$ cat config.mk
export PLATFORM = asap7
export DESIGN_NAME = alu_divider_flat
export DESIGN_NICKNAME = d
export VERILOG_FILES = /design/src/rtl/alu_divider_if.sv /design/src/rtl/alu_divider.sv /design/src/flat_wrapper.sv
export SDC_FILE = /design/constraint.sdc
export NUM_CORES = 1
export LEC_CHECK = 0
export ABC_AREA = 1
export ABC_CLOCK_PERIOD_IN_PS = 499
export BUFFER_PORTS_ARGS = -buffer_cell BUFx2_ASAP7_75t_R
export CAP_MARGIN = 20
export CORE_MARGIN = 2
export CORE_UTILIZATION = 55
export CORNER = BC
export DETAILED_ROUTE_END_ITERATION = 8
export PLACE_DENSITY = 0.75
export SYNTH_ARGS = -nofsm -noshare
export SYNTH_HDL_FRONTEND = slang
export SYNTH_SLANG_ARGS = --single-unit
export TNS_END_PERCENT = 5
$ cat constraint.sdc
# times in ps, capacitances in fF
create_clock -name clk -period 499 [get_ports clk]
set_input_delay 24.95 -clock clk [delete_from_list [all_inputs] [get_ports clk]]
set_output_delay 24.95 -clock clk [all_outputs]
set_load 2 [all_outputs]
$ cat src/rtl/alu_divider_if.sv
`default_nettype none
// ============================================================================
// Module   : alu_divider_if
// Purpose  : Launch/result bundle between the execution sequencer and the
//            iterative divider.
// Signals  : start, signed_op, wide, dividend[31:0], divisor[15:0]  (to divider)
//            busy, done, quotient[15:0], remainder[15:0], div_error (from divider)
// Modports : master = sequencer side, slave = divider side
// Revision : 1.0 - initial release
// ============================================================================
interface alu_divider_if;
  logic        start;
  logic        signed_op;
  logic        wide;
  logic [31:0] dividend;
  logic [15:0] divisor;
  logic        busy;
  logic        done;
  logic [15:0] quotient;
  logic [15:0] remainder;
  logic        div_error;

  modport master (
    output start, signed_op, wide, dividend, divisor,
    input  busy, done, quotient, remainder, div_error
  );

  modport slave (
    input  start, signed_op, wide, dividend, divisor,
    output busy, done, quotient, remainder, div_error
  );
endinterface
`default_nettype wire

$ cat src/rtl/alu_divider.sv
`default_nettype none
// ============================================================================
// Module   : alu_divider
// Purpose  : Iterative restoring divider for DIVU/DIV, one quotient bit per
//            cycle. Handles 16/8 (narrow) and 32/16 (wide) forms, signed and
//            unsigned. Divide-by-zero and quotient overflow set div_error.
// Ports    : clk   - core clock
//            reset - asynchronous active-high reset
//            bus   - alu_divider_if.slave (start/operands in, results out)
// Params   : EXTRA_CYCLES - idle cycles between FIX and DONE (0..15)
// Macro    : DIV_EARLY_EXIT_EN - zero dividend with nonzero divisor finishes
//            straight from PREP
// Revision : 1.0 - initial release
// ============================================================================
module alu_divider #(
  parameter int unsigned EXTRA_CYCLES = 0
) (
  input  wire logic    clk,
  input  wire logic    reset,
  alu_divider_if.slave bus
);

  typedef enum logic [2:0] {
    S_IDLE = 3'd0,
    S_PREP = 3'd1,
    S_ITER = 3'd2,
    S_FIX  = 3'd3,
    S_PAD  = 3'd4,
    S_DONE = 3'd5
  } state_t;

  state_t      state_q, state_d;
  logic        signed_q, signed_d, wide_q, wide_d;
  logic [31:0] dividend_q, dividend_d;
  logic [15:0] divisor_q, divisor_d;
  logic        qsign_q, qsign_d, rsign_q, rsign_d;
  logic        ovf_q, ovf_d, err_q, err_d;
  logic [3:0]  cnt_q, cnt_d, pad_q, pad_d;
  logic [16:0] rem_q, rem_d;
  logic [15:0] low_q, low_d, quo_q, quo_d;
  logic [15:0] quotient_q, quotient_d, remainder_q, remainder_d;
  logic        div_error_q, div_error_d;

  // Operand conditioning and datapath helpers
  logic        dvd_neg, dvs_neg, hi_ge;
  logic [31:0] dvd_abs;
  logic [15:0] dvs_abs, dvd_hi, dvd_lo, w_mask;
  logic [16:0] rem_shift, rem_sub;
  logic [15:0] q_limit, q_signed, r_signed;

  always_comb begin
    dvd_neg = signed_q & (wide_q ? dividend_q[31] : dividend_q[15]);
    dvs_neg = signed_q & (wide_q ? divisor_q[15] : divisor_q[7]);
    if (wide_q) begin
      dvd_abs = dvd_neg ? (32'd0 - dividend_q) : dividend_q;
      dvs_abs = dvs_neg ? (16'd0 - divisor_q) : divisor_q;
      dvd_hi  = dvd_abs[31:16];
      dvd_lo  = dvd_abs[15:0];
      w_mask  = 16'hFFFF;
    end else begin
      dvd_abs = {16'd0, (dvd_neg ? (16'd0 - dividend_q[15:0]) : dividend_q[15:0])};
      dvs_abs = {8'd0, (dvs_neg ? (8'd0 - divisor_q[7:0]) : divisor_q[7:0])};
      dvd_hi  = {8'd0, dvd_abs[15:8]};
      // Narrow low half is left-aligned so the shift always feeds from bit 15
      dvd_lo  = {dvd_abs[7:0], 8'd0};
      w_mask  = 16'h00FF;
    end
    // Upper half >= divisor means the magnitude quotient needs more than W bits
    hi_ge     = (dvd_hi >= dvs_abs);
    rem_shift = {rem_q[15:0], low_q[15]};
    rem_sub   = rem_shift - {1'b0, divisor_q};
    // Largest legal magnitude: 2^(W-1) when negative, 2^(W-1)-1 when positive
    q_limit   = (wide_q ? 16'h8000 : 16'h0080) - {15'd0, ~qsign_q};
    q_signed  = (qsign_q ? (16'd0 - quo_q) : quo_q) & w_mask;
    r_signed  = (rsign_q ? (16'd0 - rem_q[15:0]) : rem_q[15:0]) & w_mask;
  end

  always_comb begin
    state_d     = state_q;
    signed_d    = signed_q;
    wide_d      = wide_q;
    dividend_d  = dividend_q;
    divisor_d   = divisor_q;
    qsign_d     = qsign_q;
    rsign_d     = rsign_q;
    ovf_d       = ovf_q;
    err_d       = err_q;
    cnt_d       = cnt_q;
    pad_d       = pad_q;
    rem_d       = rem_q;
    low_d       = low_q;
    quo_d       = quo_q;
    quotient_d  = quotient_q;
    remainder_d = remainder_q;
    div_error_d = div_error_q;

    unique case (state_q)
      S_IDLE: begin
        if (bus.start) begin
          signed_d   = bus.signed_op;
          wide_d     = bus.wide;
          dividend_d = bus.dividend;
          divisor_d  = bus.divisor;
          state_d    = S_PREP;
        end
      end
      S_PREP: begin
        qsign_d   = dvd_neg ^ dvs_neg;
        rsign_d   = dvd_neg;
        divisor_d = dvs_abs;
        rem_d     = {1'b0, dvd_hi};
        low_d     = dvd_lo;
        quo_d     = 16'd0;
        cnt_d     = wide_q ? 4'd15 : 4'd7;
        ovf_d     = hi_ge;
        err_d     = 1'b0;
        if (dvs_abs == 16'd0) begin
          err_d   = 1'b1;
          state_d = S_DONE;
        end
`ifdef DIV_EARLY_EXIT_EN
        else if (dvd_abs == 32'd0) begin
          // rem_d/quo_d are already zero for a zero dividend
          state_d = S_DONE;
        end
`endif
        else if (!signed_q && hi_ge) begin
          err_d   = 1'b1;
          state_d = S_DONE;
        end else begin
          state_d = S_ITER;
        end
      end
      S_ITER: begin
        low_d = {low_q[14:0], 1'b0};
        if (rem_shift >= {1'b0, divisor_q}) begin
          rem_d = rem_sub;
          quo_d = {quo_q[14:0], 1'b1};
        end else begin
          rem_d = rem_shift;
          quo_d = {quo_q[14:0], 1'b0};
        end
        cnt_d = cnt_q - 4'd1;
        if (cnt_q == 4'd0) begin
          state_d = S_FIX;
        end
      end
      S_FIX: begin
        quo_d   = q_signed;
        rem_d   = {1'b0, r_signed};
        err_d   = ovf_q | (signed_q & (quo_q > q_limit));
        pad_d   = 4'(EXTRA_CYCLES);
        state_d = (EXTRA_CYCLES == 0) ? S_DONE : S_PAD;
      end
      S_PAD: begin
        pad_d = pad_q - 4'd1;
        if (pad_q <= 4'd1) begin
          state_d = S_DONE;
        end
      end
      S_DONE: begin
        state_d = S_IDLE;
      end
      default: begin
        state_d = S_IDLE;
      end
    endcase

    // Results become visible in the DONE cycle; an error keeps the old values
    if (state_d == S_DONE && state_q != S_DONE) begin
      div_error_d = err_d;
      if (!err_d) begin
        quotient_d  = quo_d;
        remainder_d = rem_d[15:0];
      end
    end
  end

  always_ff @(posedge clk or posedge reset) begin
    if (reset) begin
      state_q     <= S_IDLE;
      signed_q    <= 1'b0;
      wide_q      <= 1'b0;
      dividend_q  <= 32'd0;
      divisor_q   <= 16'd0;
      qsign_q     <= 1'b0;
      rsign_q     <= 1'b0;
      ovf_q       <= 1'b0;
      err_q       <= 1'b0;
      cnt_q       <= 4'd0;
      pad_q       <= 4'd0;
      rem_q       <= 17'd0;
      low_q       <= 16'd0;
      quo_q       <= 16'd0;
      quotient_q  <= 16'd0;
      remainder_q <= 16'd0;
      div_error_q <= 1'b0;
    end else begin
      state_q     <= state_d;
      signed_q    <= signed_d;
      wide_q      <= wide_d;
      dividend_q  <= dividend_d;
      divisor_q   <= divisor_d;
      qsign_q     <= qsign_d;
      rsign_q     <= rsign_d;
      ovf_q       <= ovf_d;
      err_q       <= err_d;
      cnt_q       <= cnt_d;
      pad_q       <= pad_d;
      rem_q       <= rem_d;
      low_q       <= low_d;
      quo_q       <= quo_d;
      quotient_q  <= quotient_d;
      remainder_q <= remainder_d;
      div_error_q <= div_error_d;
    end
  end

  assign bus.busy      = (state_q == S_PREP) || (state_q == S_ITER) ||
                         (state_q == S_FIX)  || (state_q == S_PAD);
  assign bus.done      = (state_q == S_DONE);
  assign bus.quotient  = quotient_q;
  assign bus.remainder = remainder_q;
  assign bus.div_error = div_error_q;

endmodule
`default_nettype wire

$ cat src/flat_wrapper.sv
// flat-port wrapper written by rule: the top's interface ports become plain ports
module alu_divider_flat 
#(
  parameter int unsigned EXTRA_CYCLES = 0
)
  (clk, reset, bus_start, bus_signed_op, bus_wide, bus_dividend, bus_divisor, bus_busy, bus_done, bus_quotient, bus_remainder, bus_div_error);
  alu_divider_if bus_i ();
  input  wire logic clk;
  input  wire logic reset;
  input wire logic [$bits(bus_i.start)-1:0] bus_start;
  input wire logic [$bits(bus_i.signed_op)-1:0] bus_signed_op;
  input wire logic [$bits(bus_i.wide)-1:0] bus_wide;
  input wire logic [$bits(bus_i.dividend)-1:0] bus_dividend;
  input wire logic [$bits(bus_i.divisor)-1:0] bus_divisor;
  output wire logic [$bits(bus_i.busy)-1:0] bus_busy;
  output wire logic [$bits(bus_i.done)-1:0] bus_done;
  output wire logic [$bits(bus_i.quotient)-1:0] bus_quotient;
  output wire logic [$bits(bus_i.remainder)-1:0] bus_remainder;
  output wire logic [$bits(bus_i.div_error)-1:0] bus_div_error;
  assign bus_i.start = bus_start;
  assign bus_i.signed_op = bus_signed_op;
  assign bus_i.wide = bus_wide;
  assign bus_i.dividend = bus_dividend;
  assign bus_i.divisor = bus_divisor;
  assign bus_busy = bus_i.busy;
  assign bus_done = bus_i.done;
  assign bus_quotient = bus_i.quotient;
  assign bus_remainder = bus_i.remainder;
  assign bus_div_error = bus_i.div_error;
  alu_divider #(.EXTRA_CYCLES(EXTRA_CYCLES)) u_core (.clk(clk), .reset(reset), .bus(bus_i));
endmodule
==> results.md, run 1 <==
### Timing
• Peak Freq: 2.143 GHz
• final clock period utilization by the worst path: 93.50%
• headroom to the max-slew limit: 30.67%
• final worst path period need: 466.6 ps
• final hold slack: 1.712 ps
• Slew @ Worst Pin: 221.9 ps
• number of failing setup endpoints in the final timing report: 0
• Slew Limit Fails: 0
• accumulated negative setup slack: 0 ps
• Clock Skew: 5.348 ps
• Final Hold Violating Endpoints: 0
• unrepaired setup endpoints after global routing: no

### Status
• result of the run: finished, final reports clean

### Route
• DRT iter0 DRCs: 332
• total M3 wirelength after detailed routing: 2074 um
• wire length after detailed routing: 4016 um
• number of antenna-violating nets in the routed design: 0
• via density per instance: 7.220
• wire length on M2: 1445 um
• M4 wire len: 432 um
• drt pass-1 iters: 4
• routed via count: 13588
• routed wirelength normalized by instance count: 2.134 um
• residual DRC count: 0
• top metal layer carrying routed signals: M6

### Yosys
• async set-reset flop share out of synthesis: 100.0%
• top flip-flop cell by instance count after synthesis: DFFASRHQNx1_ASAP7_75t_R
• flip-flop and latch count after synthesis: 146
• yosys warns: 1
• post-synthesis cell type with the largest combined area: DFFASRHQNx1_ASAP7_75t_R
• sequential fraction of the synthesis area: 30.91%
• netlist area before placement: 179.0 um2
• Synth top area share: 30.91%
• Cell variety after synth: 42
• biggest area contributors in the synthesized netlist: DFFASRHQNx1_ASAP7_75t_R, OAI21x1_ASAP7_75t_R, NOR2x1_ASAP7_75t_R, AO21x1_ASAP7_75t_R, NAND2x1_ASAP7_75t_R
• Syn Inst Count: 1411
• synthesized area divided by synthesized cell count: 0.1269 um2

### CTS
• post-CTS clock slew at the launch and capture registers of the worst setup and hold paths: 14 ps
• # H-tree levels: 4
• number of buffers added by the clock tree synthesis step: 17
• clock tree from TritonCTS: built
• post-cts sizing count: 0
• Root Driver: BUFx4_ASAP7_75t_R
• count of hold buffers inserted by post-cts repair: 135
• post-CTS setup repair buffer count: 0
• source-to-sink clock delay at the later pin of the worst-skew pair: 65 ps
• CTS sink count: 146
• buffers from clock root to sink, at most: 2

### Floorplanning
• floorplan die area: 485.8 um2
• number of top-level pins: 88
• placement row count: 66
• chip height: 22.04 um
• Chip Width: 22.04 um
• Initial Utilization: 55.87%
• total core area: 320.4 um2

### Worst setup path
• buffers plus inverters on the worst setup path: 3
• worst setup path class: reg -> reg
• Data required, critical path: 558 ps
• delay of the slowest critical-path stage: 66 ps
• CP endpoint kind: flop
• depth of the worst register-to-register path: 19
• Cell Chain, Critical Path: AOI21x1, NAND2x2, INVx4, OAI21x1, NAND3x1, INVx1, NAND2x1, NAND2x1, XOR2x2, OAI21x1, NOR2x2, NAND2x2, AOI21x1, OAI21x1, AOI21x1, NOR2x2, BUFx3, NAND3x1, NAND2x2
• kind of start point of the critical path: flop
• critical path depth in cells: 19
• cell with the biggest individual delay on the critical path: DFFASRHQNx1_ASAP7_75t_R
• endpoint arrival time on the critical path: 526 ps
• largest delay contributor family on the critical path: simple AND/OR/NAND/NOR gates
• CP Max Fanout: 32

### Hold path
• Hold Path Cell Cnt: 4
• HP Class: in -> reg

### Layout
• Filler Cells Inserted: 1660
• area overhead of the layout relative to synthesis: 14.76%
• number of inserted diodes: 0
• multi-input gate area in the final layout: 107.9 um2
• Reg area: 55.35 um2
• fraction of final layout cells with drive strength greater than 1: 27.66%
• number of nets in the finished design: 1795

### Global route
• All-Layer GR Usage: 10.05%
• total gr overflow: 0
• global-route wire length before repair: 6376 um
• via count of the first global-routing pass: 12127
• pin count of the biggest net entering global routing: 79

### Placement
• Final HPWL DP: 3036 um
• GPL Wtd Cong: 0.5942
• Port-buffer cells: 87

### Run
• count of maximum capacitance violations: 0

-- worst reg2reg max path: stages, from the launching register on --
cell and delay [ps]:
DFFASRHQNx1_ASAP7_75t_R 66, AOI21x1_ASAP7_75t_R 27, NAND2x2_ASAP7_75t_R 13, INVx4_ASAP7_75t_R 29, OAI21x1_ASAP7_75t_R 38, NAND3x1_ASAP7_75t_R 29, INVx1_ASAP7_75t_R 11, NAND2x1_ASAP7_75t_R 12
NAND2x1_ASAP7_75t_R 12, XOR2x2_ASAP7_75t_R 27, OAI21x1_ASAP7_75t_R 11, NOR2x2_ASAP7_75t_R 12, NAND2x2_ASAP7_75t_R 9, AOI21x1_ASAP7_75t_R 11, OAI21x1_ASAP7_75t_R 11, AOI21x1_ASAP7_75t_R 20
NOR2x2_ASAP7_75t_R 16, BUFx3_ASAP7_75t_R 42, NAND3x1_ASAP7_75t_R 57, NAND2x2_ASAP7_75t_R 8
-- area by class of cell --
type	count	share of cell area, %
Multi-Input combinational cell	986	52.53
Sequential cell	146	26.94
Timing Repair Buffer	240	8.686
Inverter	202	4.400
Tie cell	146	3.108
Clock buffer	20	1.923
Tap cell	132	1.873
Clock inverter	10	0.5393
-- per-layer routing --
layer  track usage (%)  vias to the layer above
M2               23.45                     7507
M3               21.34                      860
M1                   -                     5152
M5               1.520                        2
M4               2.230                       67
M7                   0                        -
M6                   0                        0
-- final timing paths --
path / startpoint / endpoint / slack (ps)
max: u_core.signed_q$_DFFE_PP0P_ / u_core.bus.quotient[3]$_DFFE_PP0P_ / 32
min in group asynchronous: reset / u_core.bus.div_error$_DFFE_PP0P_ / 3
max reg2reg: u_core.signed_q$_DFFE_PP0P_ / u_core.bus.quotient[3]$_DFFE_PP0P_ / 32
max in group asynchronous: reset / u_core.divisor_q[9]$_DFFE_PP0P_ / 393
min reg2reg: u_core.bus.div_error$_DFFE_PP0P_ / u_core.bus.div_error$_DFFE_PP0P_ / 39
min: bus_divisor[15] / u_core.divisor_q[15]$_DFFE_PP0P_ / 2
-- registers in the layout, summed over array words and instances (netlist names) --
name	count
u_core.cnt_q	4
u_core.bus.remainder	16
u_core.pad_q	4
u_core.err_q	1
u_core.qsign_q	1
u_core.bus.quotient	16
u_core.divisor_q	16
u_core.rem_q	16
u_core.rsign_q	1
u_core.signed_q	1
u_core.wide_q	1
u_core.ovf_q	1
u_core.bus.div_error	1
u_core.quo_q	16
u_core.dividend_q	32
u_core.state_q	3
u_core.low_q	16
-- Yosys cell counts (all sizes together), types with 4 or more instances --
| library cell | instances |
|---|---|
| INV | 202 |
| NAND2 | 163 |
| NOR2 | 150 |
| DFFASRHQN | 146 |
| AO21 | 134 |
| OAI21 | 115 |
| BUF | 76 |
| AOI21 | 62 |
| NAND3 | 53 |
| AND3 | 46 |
| XOR2 | 46 |
| AND2 | 42 |
| OA21 | 35 |
| AO221 | 30 |
| XNOR2 | 23 |
| AO32 | 19 |
| OR2 | 15 |
| AO22 | 13 |
| AND4 | 5 |
| NOR3 | 5 |
| AOI22 | 4 |
| OA211 | 4 |
| OR4 | 4 |
-- cells by family after synthesis --
logic type / synth area share (%)
flops: 30.91
simple gates: 27.89
fa+ha+maj: 0.5619
buf+inv: 8.804
compound gates: 25.62
xor+xnor: 6.189
other cells: 0.02443
-- stage by stage --
step	instance area, um2	std cells	util [%]	setup slack (ps)
finish	205.5	1882	64.12	32.42
global route	205.5	1882	64.12	16.66
detailed placement	190.4	1715	59.42	41.49
floorplan	185.4	1556	-	127.1
CTS	205.3	1880	64.07	36.49
global placement	190.4	1715	59.42	45.66
-- placed cells by master, fill, tap and decap left out, drive strengths merged --
cell / synthesis / final
AO21: 134 / 134
AO32: 19 / 19
AND3: 46 / 46
OA21: 35 / 35
FA: 3 / 3
AOI22: 4 / 4
OR4: 4 / 4
XOR2: 46 / 46
OAI22: 1 / 1
AOI221: 1 / 1
XNOR2: 23 / 23
AO221: 30 / 30
DFFASRHQN: 146 / 146
CKINVDC: 0 / 1
BUF: 76 / 260
OA211: 4 / 4
INV: 202 / 211
AOI21: 62 / 62
OAI21: 115 / 115
AND4: 5 / 5
NOR3: 5 / 5
MAJ: 3 / 3
NAND2: 163 / 163
AO22: 13 / 13
AND5: 3 / 3
NAND3: 53 / 53
OR2: 15 / 15
NOR2: 150 / 150
OR3: 3 / 3
OR5: 3 / 3
AND2: 42 / 42
AO31: 1 / 1
TIEHI: 1 / 146
Power of run 1 is left out: the tool's default activity adds up to more than one toggle a clock period on the data nets, which glitch-free logic cannot reach.
==> inputs of run 2 (changes only) <==
PLACE_DENSITY = not set   (was 0.75)
PLACE_DENSITY_LB_ADDON = 0.3   (was not set)
==> run 2 against run 1 <==
Against the previous run:
- via count barely moved
- non-clock buffer count increased by 4
- first-iteration DRC count rose by 11%
- register-to-register slack lost 3 ps
- count of clock-buffer cells in the layout up 1
- sequential share of layout area is 0.069 points lower
- routed wire length increased by 1.3%
- largest cell class unchanged
- critical path depth rose by 1
- cell count up 0.27%
- clock skew down 0.49 ps
- critical endpoint unchanged
==> results.md, run 2 (synthesized netlist as in run 1, its figures left out) <==
### Hold path
• worst hold path startpoint: bus_dividend[6]
• Hold Path Cell Cnt: 5
• Endpoint, Worst Hold: u_core.dividend_q[6]$_DFFE_PP0P_
• HP Class: in -> reg

### Layout
• Filler Cells Inserted: 1666
• register containing the most flip-flops in the final layout: u_core.dividend_q
• fraction of final layout cells with drive strength greater than 1: 27.86%
• max FFs per register: 32
• most common cell after layout, fill and taps aside: BUFx2_ASAP7_75t_R
• area overhead of the layout relative to synthesis: 15.06%
• most frequent cells in the layout: BUFx2_ASAP7_75t_R, INVx1_ASAP7_75t_R, DFFASRHQNx1_ASAP7_75t_R, TIEHIx1_ASAP7_75t_R, NOR2x1_ASAP7_75t_R
• number of inserted diodes: 0
• number of nets in the finished design: 1799

### Worst setup path
• kind of start point of the critical path: flop
• worst-case register-to-register setup slack: 29 ps
• startpoint of the worst register-to-register path: u_core.wide_q$_DFFE_PP0P_
• cell with the biggest individual delay on the critical path: DFFASRHQNx1_ASAP7_75t_R
• cell with the most instances on the worst path: OAI21x1_ASAP7_75t_R
• Cell Chain, Critical Path: INVx1, NAND2x1, NAND2x2, INVx4, OAI21x1, NAND3x1, INVx1, NAND2x1, NAND2x1, XOR2x2, OAI21x1, NOR2x2, NAND2x2, AOI21x1, OAI21x1, AOI21x1, NOR2x2, INVx4, OAI21x1, NAND2x2
• depth of the worst register-to-register path: 20
• CP Max Fanout: 34
• Data required, critical path: 548 ps
• delay of the slowest critical-path stage: 75 ps
• endpoint arrival time on the critical path: 519 ps
• worst setup path class: reg -> reg
• endpoint of the most critical register-to-register path: u_core.bus.quotient[3]$_DFFE_PP0P_
• CP endpoint kind: flop

### Global route
• via count of the first global-routing pass: 12334
• All-Layer GR Usage: 10.21%
• total gr overflow: 0
• global-route wire length before repair: 6450 um
• pin count of the biggest net entering global routing: 71

### Timing
• Clock Skew: 4.855 ps
• Peak Freq: 2.127 GHz
• number of failing setup endpoints in the final timing report: 0
• worst path setup slack after routing: 28.96 ps
• accumulated negative setup slack: 0 ps
• unrepaired setup endpoints after global routing: no
• headroom to the max-slew limit: 49.65%
• final clock period utilization by the worst path: 94.20%
• Slew Limit Fails: 0
• final worst path period need: 470.0 ps
• Slew @ Worst Pin: 161.1 ps
• Final Hold Violating Endpoints: 0

### CTS
• # H-tree levels: 4
• clock tree from TritonCTS: built
• number of buffers added by the clock tree synthesis step: 17
• CTS sink count: 146
• Root Driver: BUFx4_ASAP7_75t_R
• buffers from clock root to sink, at most: 2
• post-cts sizing count: 0
• post-CTS clock slew at the launch and capture registers of the worst setup and hold paths: 15 ps
• source-to-sink clock delay at the later pin of the worst-skew pair: 65 ps

### Floorplanning
• chip height: 22.04 um
• floorplan die area: 485.8 um2
• Initial Utilization: 55.87%
• total core area: 320.4 um2
• Chip Width: 22.04 um
• number of top-level pins: 88
• placement row count: 66

### Run
• count of maximum capacitance violations: 0

### Route
• M4 wire len: 419 um
• routed wirelength normalized by instance count: 2.155 um
• wire length on M2: 1479 um
• number of antenna-violating nets in the routed design: 0
• via density per instance: 7.205
• residual DRC count: 0
• DRT iter0 DRCs: 369
• total M3 wirelength after detailed routing: 2108 um
• wire length after detailed routing: 4067 um
• drt pass-1 iters: 4
• routed via count: 13595

### Placement
• Final HPWL DP: 3084 um
• Port-buffer cells: 87
• setup slack at placement: 42.02 ps
• GPL Wtd Cong: 0.6007

### Status
• result of the run: finished, final reports clean

-- run 2: worst max-delay path by stage --
stage / startpoint / end / slack, ps / cells after the start
global route: u_core.wide_q$_DFFE_PP0P_ / u_core.bus.quotient[4]$_DFFE_PP0P_ / 10 / 20
finish: u_core.wide_q$_DFFE_PP0P_ / u_core.bus.quotient[3]$_DFFE_PP0P_ / 29 / 20
CTS: u_core.wide_q$_DFFE_PP0P_ / u_core.bus.quotient[3]$_DFFE_PP0P_ / 39 / 20
global placement: u_core.wide_q$_DFFE_PP0P_ / u_core.bus.quotient[3]$_DFFE_PP0P_ / 48 / 20
floorplan: u_core.dividend_q[0]$_DFFE_PP0P_ / u_core.bus.quotient[15]$_DFFE_PP0P_ / 127 / 20
detailed placement: u_core.wide_q$_DFFE_PP0P_ / u_core.bus.remainder[3]$_DFFE_PP0P_ / 42 / 20
-- run 2: worst max-delay path: cells and delay by family (launching register included) --
kind / cells / cell delay, ps
buffers and inverters: 4 / 87
XOR/XNOR: 1 / 28
flip-flops: 1 / 75
AO/OA/AOI/OAI: 6 / 103
AND/OR/NAND/NOR: 9 / 132
-- run 2: repair_timing --
| action | 4_1_cts | 5_1_grt |
|---|---|---|
| hold buffers | 140 | 1 |
| setup buffers | 0 | 0 |
| endpoints found under the hold margin | 97 | 2 |
| setup endpoints to repair | 0 | 0 |
-- run 2: routing by layer --
metal,share of wire [%],GRT usage (%),up-vias
M2,36,24.17,7510
M5,1.5,1.726,0
M1,-,-,5163
M6,0,0,0
M3,52,21.66,853
M4,10,1.783,69
M7,0,0,-
-- run 2: cell type report --
type                    count  area (um2)  share of cell area (%)
clock buffers              21       4.082                   1.982
clock inverters            10       1.094                  0.5309
inverters                 202       9.040                   4.388
multi-input cells         986       107.9                   52.40
flip-flops and latches    146       55.35                   26.87
well taps                 132       3.849                   1.869
tie cells                 146       6.386                   3.100
repair buffers            244       18.25                   8.862
-- run 2: through the flow --
| stage | hold WS, ps | instance area (um2) | utilization, % | instances |
|---|---|---|---|---|
| finish | 8.286 | 206.0 | 64.28 | 1887 |
| global placement | 38.57 | 190.5 | 59.46 | 1715 |
| detailed placement | 39.10 | 190.5 | 59.46 | 1715 |
| floorplan | 27.87 | 185.4 | - | 1556 |
| global route | 5.685 | 206.0 | 64.28 | 1887 |
| CTS | 2.616 | 205.9 | 64.26 | 1886 |
Power of run 2 is left out for the same reason.
